### src/rtl/serializer_pkg.sv
// Shared types and sizing helpers for the serializer/deserializer pair.
package serializer_pkg;

    typedef enum logic {
        IDLE  = 1'b0,
        SHIFT = 1'b1
    } state_t;

    localparam int unsigned DESERIALIZER_WD_DEFAULT = 8;

    function automatic int unsigned cnt_width(input int unsigned w);
        return $clog2(w);
    endfunction

endpackage

### src/rtl/serializer.sv
// Parallel-to-serial converter, LSB first, with a one-word holding register
// so that back-to-back words leave as a gapless bit stream.
module serializer
    import serializer_pkg::*;
#(
    parameter int unsigned DESERIALIZER_WD = DESERIALIZER_WD_DEFAULT
) (
    input  logic                       clk,
    input  logic                       rst,
    input  logic                       valid_in,
    input  logic [DESERIALIZER_WD-1:0] data_in,
    output logic                       ready_out,
    output logic                       data_out,
    output logic                       valid_out,
    output logic                       last_out
);

    localparam int unsigned CW = cnt_width(DESERIALIZER_WD);
    localparam logic [CW-1:0] CNT_LAST = CW'(DESERIALIZER_WD - 1);

    state_t                     state, state_d;
    logic [DESERIALIZER_WD-1:0] shreg, shreg_d;
    logic [DESERIALIZER_WD-1:0] hold, hold_d;
    logic                       hold_vld, hold_vld_d;
    logic [CW-1:0]              cnt, cnt_d;
    logic                       accept;

    assign ready_out = rst && !hold_vld;
    assign accept    = valid_in && ready_out;

    assign data_out  = shreg[0];
    assign valid_out = (state == SHIFT);
    assign last_out  = (state == SHIFT) && (cnt == CNT_LAST);

    always_ff @(posedge clk) begin
        if (!rst) begin
            state    <= IDLE;
            shreg    <= '0;
            hold     <= '0;
            hold_vld <= 1'b0;
            cnt      <= '0;
        end else begin
            state    <= state_d;
            shreg    <= shreg_d;
            hold     <= hold_d;
            hold_vld <= hold_vld_d;
            cnt      <= cnt_d;
        end
    end

    always_comb begin
        state_d    = state;
        shreg_d    = shreg;
        hold_d     = hold;
        hold_vld_d = hold_vld;
        cnt_d      = cnt;
        case (state)
            IDLE: begin
                if (accept) begin
                    shreg_d = data_in;
                    cnt_d   = '0;
                    state_d = SHIFT;
                end
            end
            SHIFT: begin
                if (cnt != CNT_LAST) begin
                    shreg_d = shreg >> 1;
                    cnt_d   = cnt + CW'(1);
                    if (accept) begin
                        hold_d     = data_in;
                        hold_vld_d = 1'b1;
                    end
                end else if (hold_vld) begin
                    // ready_out is low here, so a pending upstream word waits one cycle
                    shreg_d    = hold;
                    cnt_d      = '0;
                    hold_vld_d = 1'b0;
                end else if (accept) begin
                    shreg_d = data_in;
                    cnt_d   = '0;
                end else begin
                    shreg_d = '0;
                    cnt_d   = '0;
                    state_d = IDLE;
                end
            end
            default: state_d = IDLE;
        endcase
    end

endmodule

### config.mk
export PLATFORM = ihp-sg13g2
export DESIGN_NAME = serializer
export DESIGN_NICKNAME = d
export VERILOG_FILES = /design/src/rtl/serializer_pkg.sv /design/src/rtl/serializer.sv
export SDC_FILE = /design/constraint.sdc
export NUM_CORES = 1
export LEC_CHECK = 0
export CORE_MARGIN = 20
export CORE_UTILIZATION = 45
export CTS_BUF_LIST = sg13g2_buf_4 sg13g2_buf_8 sg13g2_buf_16
export CTS_CLUSTER_DIAMETER = 40
export DETAILED_ROUTE_END_ITERATION = 6
export DONT_BUFFER_PORTS = 1
export PLACE_DENSITY = 0.64
export SETUP_SLACK_MARGIN = 0.1
export SLEW_MARGIN = 0
export SYNTH_ARGS = -nofsm -noshare
export SYNTH_HDL_FRONTEND = slang
export SYNTH_SLANG_ARGS = --single-unit
export TNS_END_PERCENT = 10
### constraint.sdc
create_clock -name clk -period 1.7 [get_ports clk]
set_input_delay 0.17 -clock clk [delete_from_list [all_inputs] [get_ports clk]]
set_output_delay 0.17 -clock clk [all_outputs]
set_load 0.02 [all_outputs]
==> flow_summary_export.csv, run 1 <==
group,metric,value,unit
run_status,outcome,"complete, no violations",
global_routing,grt_pass1_wl,6390,µm
placement,numPortBuffers,0,
global_routing,grt_pass1_vias,1015,
route,vias,1011,
timing,rsz0062_at_grt,"false",
flow_run,maxCapViolCount,0,
global_routing,grt_use_metal3,7.73,%
route,routed_wl,3850,µm
timing,drv_fanout,0,
global_routing,grt.busiest_layer,"Metal2",
yosys,syn_area,2140,µm²
timing,min_period_over_period,62.8,%
pwr,power.density,453,nW/µm²
finish,nNetsFinal,175,
critical_path,r2r_cells,4,
global_routing,antenna_found_initial,0,
finish,antenna-diode-count,0,
clock_tree,cts.sinks,21,
pwr,ir_drop,4280,µV
route,firstDrtPassIters,4,
yosys,synth-seq-cells,21,
timing,period_minus_slack,1.07,ns
pwr,p_leak,135,nW
critical_path,worst-setup-path-type,"register to register",
route,wl_per_cell,23.3,µm
timing,finClkSkew,0.00547,ns
timing,final.setup.worst_slack,0.632,ns
route,avgViaCountPerCell,6.13,
critical_path,startpoint_type,"register",
global_routing,grt_use_total,4.80,%
clock_tree,clock_latency,0.20,ns
timing,max_freq,0.936,GHz
clock_tree,postCtsSetupBuffers,0,
yosys,yosysUniqueCellTypes,25,
clock_tree,cts_resized,0,
placement,gp_congestion,0.481,
critical_path,crit_end,"shreg[1]$_SDFFE_PN0P_",
floorplan,fp.dieW,109,µm
critical_path,crit_path_max_fanout,8,
critical_path,cp-startpoint,"cnt[0]$_SDFFE_PN0P_",
global_routing,grt_util_metal4,0,%
yosys,postSynthCellCount,138,
finish,drive_above_1_share,5.45,%
timing,worstMarginPinSlew,0.306,ns
route,drc_errors,0,
floorplan,ios,15,
yosys,ys_warn_count,1,
yosys,syn_avg_cell_area,15.5,µm²
route,first_iter_violations,74,
timing,timing.setup.tns,0,ns
floorplan,die-area,11900,µm²
floorplan,nWellTaps,0,
clock_tree,ctsHtreeMaxLevel,2,
floorplan,num_rows,17,
timing,finalHoldViolCount,0,
timing,setup_violations,0,
finish,area_growth,8.80,%
floorplan,start_util,48.6,%
clock_tree,clk_pin_slew,0.05,ns
timing,slew_headroom,87.8,%
critical_path,end_kind,"register",
clock_tree,cts_max_path_buffers,2,
critical_path,reg2reg_to,"shreg[1]$_SDFFE_PN0P_",
global_routing,overflow,0,
clock_tree,postCtsHoldBufs,0,
critical_path,worstPathRequired,1.76,ns
global_routing,grt_max_degree,20,
worst_hold_path,hold_path.class,"primary input to register",
clock_tree,cts_buffers,5,
critical_path,worstReg2RegStart,"cnt[0]$_SDFFE_PN0P_",
floorplan,dieHeight,109,µm
yosys,ys_seq_area_share,48.0,%
critical_path,reg2reg_slack,0.63,ns
placement,dp_hpwl,2900,µm
placement,dp_slack,0.657,ns
timing,timing.final.max_slew_violations,0,
route,ant_nets,0,
global_routing,use_metal2,12.0,%
floorplan,core_area,4410,µm²
timing,holdWs,0.0624,ns
clock_tree,root_buffer,"buf_4",
critical_path,cp.arrival,1.13,ns
clock_tree,cts_tree,"built",
metrics by stage:
stage	total power, mW	utilization, %	area [µm²]	std cells
3_5_place_dp	0.829	50.9	2240	157
4_1_cts	1.06	52.9	2330	165
2_1_floorplan	0.814	-	2290	158
3_3_place_gp	0.826	50.9	2240	157
6_report	1.06	52.9	2330	165
5_1_grt	1.09	52.9	2330	165
worst min-delay path by stage:
stage               startpoint  cells past startpoint              endpoint
detailed placement  data_in[2]                      2  hold[2]$_SDFFE_PN0P_
floorplan           data_in[1]                      2  hold[1]$_SDFFE_PN0P_
CTS                 data_in[2]                      2  hold[2]$_SDFFE_PN0P_
finish              data_in[2]                      2  hold[2]$_SDFFE_PN0P_
global route        data_in[2]                      2  hold[2]$_SDFFE_PN0P_
global placement    data_in[2]                      2  hold[2]$_SDFFE_PN0P_
per-layer routing:
layer | up-vias | wire, µm
Metal4 | 0 | 79
Metal5 | - | 0
Metal1 | 532 | -
Metal3 | 15 | 1730
Metal2 | 464 | 2040
kinds of logic after synthesis:
logic type / Yosys count / synth area share (%)
flip-flops: 21 / 48.0
AO/OA/AOI/OAI: 41 / 19.0
AND/OR/NAND/NOR: 62 / 26.2
XOR/XNOR: 1 / 0.677
buffers and inverters: 12 / 5.75
other: 1 / 0.338
power breakdown:
part           total (mW)  switching, mW  internal (mW)
sequential          0.732         0.0201          0.712
clock               0.236          0.122          0.114
combinational      0.0896         0.0542         0.0355
total                1.06          0.197          0.861
cell type report:
class	count	area (µm²)
clock buffers	5	72.6
fillers	264	2080
flip-flops and latches	21	1030
inverters	2	12.7
repair buffers	9	65.3
multi-input cells	104	985
clock inverters	3	16.3
tie cells	21	152
worst max-delay path, stage by stage (launching register included):
cell	delay, ns
dfrbpq_1	0.23
and3_1	0.15
buf_1	0.17
a22oi_1	0.23
o21ai_1	0.14
Yosys cell counts:
cell / n / area, µm²
buf_1: 5 / 36.3
nand2_1: 22 / 160
a22oi_1: 2 / 21.7
a221oi_1: 2 / 29.0
nor3_2: 1 / 16.3
nand3_1: 7 / 63.5
nor2b_1: 1 / 9.07
nor2_1: 8 / 58.1
buf_8: 2 / 47.2
o21ai_1: 26 / 236
nor3_1: 1 / 9.07
inv_2: 1 / 7.26
nand4_1: 6 / 65.3
a21oi_1: 5 / 45.4
a21o_1: 6 / 76.2
nand3b_1: 8 / 102
nand2_2: 2 / 21.8
and2_1: 4 / 36.3
and3_1: 1 / 12.7
buf_2: 3 / 27.2
tiehi: 1 / 7.26
nand2b_1: 1 / 9.07
xnor2_1: 1 / 14.5
dfrbpq_1: 21 / 1030
inv_1: 1 / 5.44
cells in the final DEF, fill, tap and decap left out, drive strengths merged:
cell type and count:
o21ai 26, and2 4, xnor2 1, nand3b 8
inv 5, and3 1, nor3 2, nand3 7
nor2b 1, nand2 24, a22oi 2, nor2 8
a21oi 5, a21o 6, tiehi 21, a221oi 2
nand2b 1, buf 14, dfrbpq 21, nand4 6
registers in the layout, summed over array words and instances, names as in the netlist:
register / cells
hold: 8
shreg: 8
valid_out: 1
cnt: 3
hold_vld: 1
Note: power is estimated with default switching activity, not from simulation.
==> inputs of run 2 (changes only) <==
==> constraint.sdc (replaced) <==
create_clock -name clk -period 1.05 [get_ports clk]
set_input_delay 0.105 -clock clk [delete_from_list [all_inputs] [get_ports clk]]
set_output_delay 0.105 -clock clk [all_outputs]
set_load 0.02 [all_outputs]
==> run 2 against run 1 <==
  * Maximum frequency rose by 10%
  * Critical path depth rose by 1
  * Power up 64%
  * Combinational power is 95% higher
  * Sequential power increased by 61%
  * First-iteration DRC count rose by 11%
  * Sequential cell count is the same
  * Global-route usage down 0.086 points
  * Critical endpoint is now hold[5]$_SDFFE_PN0P_
==> flow_summary_export.csv, run 2 (same netlist as run 1, synthesis figures left out) <==
group,metric,value,unit
global_routing,grt_pass1_wl,6250,µm
run_status,outcome,"complete, no violations",
timing,worstMarginPinSlew,0.203,ns
clock_tree,cts_tree,"built",
finish,regArea,1040,µm²
placement,dp_cells,162,
pwr,power.switching,0.315,mW
timing,drv_fanout,0,
flow_run,maxCapViolCount,0,
critical_path,worst-setup-path-type,"register to register",
global_routing,grt_pass1_vias,1052,
clock_tree,root_buffer,"buf_4",
floorplan,dieHeight,109,µm
floorplan,nWellTaps,0,
worst_hold_path,hold_path.class,"primary input to register",
clock_tree,cts_max_path_buffers,2,
pwr,pwr-share-comb,10.1,%
critical_path,r2r_cells,5,
timing,rsz0062_at_grt,"true",
timing,setup_violations,0,
route,routed_wl,3990,µm
pwr,seqPwrFrac,68.3,%
finish,post-route-util,58.3,%
finish,drive_above_1_share,14.2,%
floorplan,num_rows,17,
clock_tree,ctsHtreeMaxLevel,2,
placement,numPortBuffers,0,
timing,timing.final.max_slew_violations,0,
pwr,swShare,18.2,%
critical_path,worstPathRequired,1.12,ns
global_routing,overflow,0,
global_routing,grt_util_metal4,0,%
clock_tree,cts_buffers,5,
critical_path,crit_end,"hold[5]$_SDFFE_PN0P_",
finish,layout.cells.non_filler,183,
timing,finClkSkew,0.00677,ns
pwr,p_leak,124,nW
critical_path,reg2reg_to,"hold[5]$_SDFFE_PN0P_",
critical_path,cp.arrival,1.03,ns
route,wl_per_cell,21.8,µm
clock_tree,cts.sinks,21,
finish,reg.largest.list,"hold (8), shreg (8), cnt (3)",
floorplan,core_area,4410,µm²
route,drc_errors,0,
pwr,ir_drop,10600,µV
clock_tree,clk_pin_slew,0.05,ns
floorplan,die-area,11900,µm²
global_routing,grt_use_total,4.71,%
placement,gp_congestion,0.478,
pwr,clockPowerShare,21.6,%
route,first_iter_violations,82,
finish,multiInputGateArea,1000,µm²
global_routing,grt_use_metal3,7.11,%
timing,max_freq,1.03,GHz
pwr,power.density,674,nW/µm²
pwr,internal-power,1.42,mW
finish,antenna-diode-count,0,
finish,nNetsFinal,193,
timing,final.setup.worst_slack,0.0816,ns
finish,layout_commonest_cell,"o21ai_1",
critical_path,startpoint_type,"register",
critical_path,end_kind,"register",
floorplan,ios,15,
placement,dp_hpwl,2770,µm
timing,finalHoldViolCount,0,
critical_path,crit_path_max_fanout,7,
floorplan,start_util,48.6,%
critical_path,worstReg2RegStart,"hold_vld$_SDFFE_PN0P_",
global_routing,antenna_found_initial,0,
route,ant_nets,0,
global_routing,grt.busiest_layer,"Metal2",
timing,period_minus_slack,0.968,ns
finish,area_growth,19.9,%
global_routing,use_metal2,12.4,%
placement,dp_slack,0.0413,ns
timing,slew_headroom,91.9,%
floorplan,fp.dieW,109,µm
timing,min_period_over_period,92.2,%
finish,final_cell_mix,"o21ai_1 (26), tiehi (21), nand2_1 (20)",
finish,fillers,255,
clock_tree,clock_latency,0.19,ns
timing,timing.setup.tns,0,ns
route,vias,1079,
route,avgViaCountPerCell,5.90,
route,firstDrtPassIters,4,
global_routing,grt_max_degree,20,
critical_path,cp-startpoint,"hold_vld$_SDFFE_PN0P_",
critical_path,reg2reg_slack,0.08,ns
==> run 2: cell types whose count changed in the layout (fill, tap and decap cells not counted), moves of 2 or more <==
| cell | previous run | this run |
|---|---|---|
| buf_1 | 9 | 16 |
| buf_2 | 0 | 5 |
| buf_8 | 0 | 3 |
| dfrbpq_1 | 21 | 17 |
| dfrbpq_2 | 0 | 4 |
| dlygate4sd3_1 | 0 | 2 |
| nand2_1 | 22 | 20 |
| nand2_2 | 2 | 4 |
==> run 2: worst max-delay path: stages (launching register included) <==
cell	delay, ns
dfrbpq_2	0.21
nand3b_1	0.18
nor3_2	0.21
buf_8	0.14
nand2_1	0.06
o21ai_1	0.04
==> run 2: power by group through the flow <==
stage	clock, mW	sequential (mW)	combinational [mW]
after detailed placement	0	1.20	0.150
after global routing	0.415	1.19	0.194
after CTS	0.389	1.18	0.157
after global placement	0	1.19	0.147
after floorplan	0	1.19	0.130
final	0.375	1.18	0.175
==> run 2: how the worst min path moves through the flow <==
stage,slack (ns),cells past startpoint,end,startpoint
final,0.005,2,hold[4]$_SDFFE_PN0P_,data_in[4]
after global routing,-0.003,2,shreg[7]$_SDFFE_PN0P_,rst
after CTS,0.004,2,hold[3]$_SDFFE_PN0P_,data_in[3]
after detailed placement,0.20,2,hold[2]$_SDFFE_PN0P_,data_in[2]
after global placement,0.20,2,hold[2]$_SDFFE_PN0P_,data_in[2]
after floorplan,0.19,2,hold[1]$_SDFFE_PN0P_,data_in[1]
==> run 2: layout make-up <==
class,count,area share [%]
clock buffer,5,2.82
clock inverter,3,0.635
inverter,2,0.494
multi-input combinational,104,39.0
sequential,21,40.3
tie,21,5.93
timing repair buffer,27,10.9
==> run 2: layer usage <==
metal   routed length (µm)  part of all wire (%)
Metal2                2190                    55
Metal3                1680                    42
Metal4                 118                   3.0
Metal5                   0                     0
==> run 2: repair_timing <==
item / CTS / global route
gates resized for setup: 5 / 12
setup buffers: 1 / 10
hold endpoints to repair: 1 / 1
hold buffers: 1 / 1
pin swaps: 2 / 3
endpoints found under the setup margin: 14 / 17
==> run 2: metrics by stage <==
stage | power [mW] | hold slack, ns | instance area [µm²]
after floorplan | 1.32 | 0.194 | 2290
after global placement | 1.34 | 0.198 | 2290
after detailed placement | 1.35 | 0.200 | 2290
after CTS | 1.73 | 0.00399 | 2420
after global routing | 1.80 | -0.00267 | 2570
final | 1.73 | 0.00499 | 2570
==> inputs of run 3 (changes only) <==
--- a/config.mk
+++ b/config.mk
@@ -5,13 +5,14 @@
 export SDC_FILE = /design/constraint.sdc
 export NUM_CORES = 1
 export LEC_CHECK = 0
+export ABC_AREA = 1
 export CORE_MARGIN = 20
 export CORE_UTILIZATION = 45
 export CTS_BUF_LIST = sg13g2_buf_4 sg13g2_buf_8 sg13g2_buf_16
 export CTS_CLUSTER_DIAMETER = 40
 export DETAILED_ROUTE_END_ITERATION = 6
 export DONT_BUFFER_PORTS = 1
-export PLACE_DENSITY = 0.64
+export PLACE_DENSITY = 0.63
 export SETUP_SLACK_MARGIN = 0.1
 export SLEW_MARGIN = 0
 export SYNTH_ARGS = -nofsm -noshare
==> constraint.sdc (replaced) <==
create_clock -name clk -period 1.25 [get_ports clk]
set_input_delay 0.125 -clock clk [delete_from_list [all_inputs] [get_ports clk]]
set_output_delay 0.125 -clock clk [all_outputs]
set_load 0.02 [all_outputs]
==> run 3 against run 2 <==
  * Cell count grew 4.4%
  * Sequential share of layout area grew 0.94 points
  * Non-clock buffer count decreased by 14
  * Clock-buffer cell count is the same
  * Power is 18% lower
  * Critical path type unchanged
==> flow_summary_export.csv, run 3 <==
group,metric,value,unit
global_routing,grt_use_total,4.89,%
critical_path,worst-setup-path-type,"register to register",
critical_path,reg2reg_slack,0.15,ns
worst_hold_path,min_from,"rst",
placement,gp_congestion,0.481,
critical_path,worstPathRequired,1.29,ns
yosys,ys_seq_area_share,46.1,%
timing,timing.final.max_slew_violations,0,
finish,layout_commonest_cell,"nand2_1",
global_routing,grt_util_metal4,0,%
timing,slew_headroom,91.1,%
floorplan,core_area,4500,µm²
route,routed_wl,3950,µm
clock_tree,cts_buffers,5,
global_routing,grt.busiest_layer,"Metal2",
floorplan,ios,15,
clock_tree,root_buffer,"buf_4",
timing,max_freq,0.908,GHz
yosys,netlist.area_leader.share,46.1,%
finish,reg.largest.list,"hold (8), shreg (8), cnt (3)",
timing,drv_fanout,0,
route,first_iter_violations,43,
clock_tree,clk_pin_slew,0.04,ns
pwr,ir_drop,1980,µV
finish,antenna-diode-count,0,
timing,min_period_over_period,88.1,%
placement,dp_hpwl,3020,µm
floorplan,fp.dieW,110,µm
floorplan,dieHeight,110,µm
pwr,power.density,568,nW/µm²
finish,final_cell_mix,"nand2_1 (34), dfrbpq_1 (21), tiehi (21)",
yosys,yosysTopAreaCell,"dfrbpq_1",
clock_tree,cts_tree,"built",
floorplan,start_util,49.6,%
clock_tree,cts.sinks,21,
yosys,synth.area.top_cells,"dfrbpq_1 (46%), nand2_1 (11%), o21ai_1 (6.9%)",
critical_path,worstReg2RegStart,"valid_out$_SDFF_PN0_",
worst_hold_path,hold_path.class,"primary input to register",
floorplan,nWellTaps,0,
yosys,syn_area,2230,µm²
timing,timing.setup.tns,0,ns
finish,area_growth,11.7,%
flow_run,maxCapViolCount,0,
timing,finClkSkew,0.000376,ns
pwr,p_leak,133,nW
global_routing,grt_pass1_wl,6510,µm
finish,nNetsFinal,201,
yosys,synth-seq-cells,21,
route,ant_nets,0,
route,avgViaCountPerCell,5.65,
timing,setup_violations,0,
route,firstDrtPassIters,4,
yosys,yosysUniqueCellTypes,20,
pwr,power,1.42,mW
floorplan,die-area,12200,µm²
yosys,ys_warn_count,1,
yosys,synth_commonest_cells,"nand2_1 (34), dfrbpq_1 (21), nor2_1 (19), o21ai_1 (17), inv_1 (10)",
clock_tree,cts_resized,0,
critical_path,reg2reg_to,"cnt[2]$_SDFFE_PN0P_",
critical_path,end_kind,"register",
yosys,synth_most_common_cell,"nand2_1",
clock_tree,ctsHtreeMaxLevel,2,
yosys,syn_avg_cell_area,14.3,µm²
clock_tree,cts_max_path_buffers,2,
global_routing,grt_use_metal3,7.88,%
global_routing,grt_pass1_vias,1094,
critical_path,startpoint_type,"register",
worst_hold_path,whs_path_depth,2,
global_routing,use_metal2,12.2,%
clock_tree,clock_latency,0.19,ns
timing,finalHoldViolCount,0,
critical_path,r2r_cells,4,
yosys,ys.flop_type,"dfrbpq_1",
timing,period_minus_slack,1.10,ns
placement,numPortBuffers,0,
route,wl_per_cell,20.7,µm
floorplan,num_rows,17,
yosys,postSynthCellCount,156,
global_routing,grt_max_degree,11,
timing,worstMarginPinSlew,0.223,ns
timing,rsz0062_at_grt,"true",
worst_hold_path,whs_endpoint,"shreg[0]$_SDFFE_PN0P_",
run_status,outcome,"complete, no violations",
timing,holdWs,0.0218,ns
finish,drive_above_1_share,15.7,%
critical_path,cp.arrival,1.14,ns
global_routing,antenna_found_initial,0,
route,vias,1079,
critical_path,crit_path_max_fanout,7,
global_routing,overflow,0,
route,drc_errors,0,
[run 3: changes by cell type in the layout (fill, tap and decap cells not counted), sizes merged, moves of 4 or more]
cell	before	now
o21ai	26	17
a21o	6	0
nand3b	8	0
nor2b	1	8
inv	5	15
nor2	8	24
buf	30	18
and2	4	0
a21oi	5	13
nand2	24	41
nand4	6	0
[run 3: layout make-up]
cell class              instances  area (µm²)
clock buffers                   5        72.6
clock inverters                 3        16.3
fillers                       268        2010
inverters                      12        76.2
multi-input cells             116        1030
flip-flops and latches         21        1030
tie cells                      21         152
repair buffers                 13         116
[run 3: worst max-delay path, cell delays in order (launching register included)]
cell	delay [ns]
dfrbpq_1	0.29
inv_1	0.13
nand2_1	0.21
buf_1	0.17
a221oi_1	0.16
[run 3: cells by family after synthesis]
| logic type | after synthesis | share of synthesized area, % |
|---|---|---|
| buf+inv | 18 | 7.39 |
| flops | 21 | 46.1 |
| other cells | 1 | 0.325 |
| simple gates | 84 | 31.4 |
| compound gates | 32 | 14.8 |
[run 3: how the worst max path moves through the flow]
stage / from / to / slack [ns] / cells after the start
after floorplan: valid_out$_SDFF_PN0_ / shreg[0]$_SDFFE_PN0P_ / 0.27 / 7
final: valid_out$_SDFF_PN0_ / cnt[2]$_SDFFE_PN0P_ / 0.15 / 4
after detailed placement: valid_out$_SDFF_PN0_ / cnt[2]$_SDFFE_PN0P_ / 0.17 / 4
after global placement: hold_vld$_SDFFE_PN0P_ / shreg[5]$_SDFFE_PN0P_ / 0.19 / 6
after global routing: hold_vld$_SDFFE_PN0P_ / shreg[5]$_SDFFE_PN0P_ / 0.04 / 6
after CTS: valid_out$_SDFF_PN0_ / cnt[2]$_SDFFE_PN0P_ / 0.16 / 4
[run 3: what timing repair did]
action,CTS,global route
setup buffers,2,0
hold buffers,0,0
cloned,0,0
setup endpoints to repair,1,18
pin swaps,1,0
[run 3: report_power, final]
group,internal [mW],total (mW),switching (mW)
clock network,0.155,0.313,0.158
registers,0.957,0.979,0.0218
logic,0.0467,0.127,0.0801
total,1.16,1.42,0.260
[run 3: routing by layer]
metal	up-vias	wire length, µm
Metal1	567	-
Metal2	483	1990
Metal3	29	1850
Metal4	0	116
Metal5	-	0
[run 3: stage by stage]
stage                     util (%)  worst slack [ns]  area (µm²)  cells
after floorplan                  -             0.274        2380    176
after global placement        52.9             0.193        2380    181
after detailed placement      52.9             0.175        2380    181
after CTS                     55.4             0.159        2490    191
after global routing          55.4            0.0401        2490    191
final                         55.4             0.148        2490    191
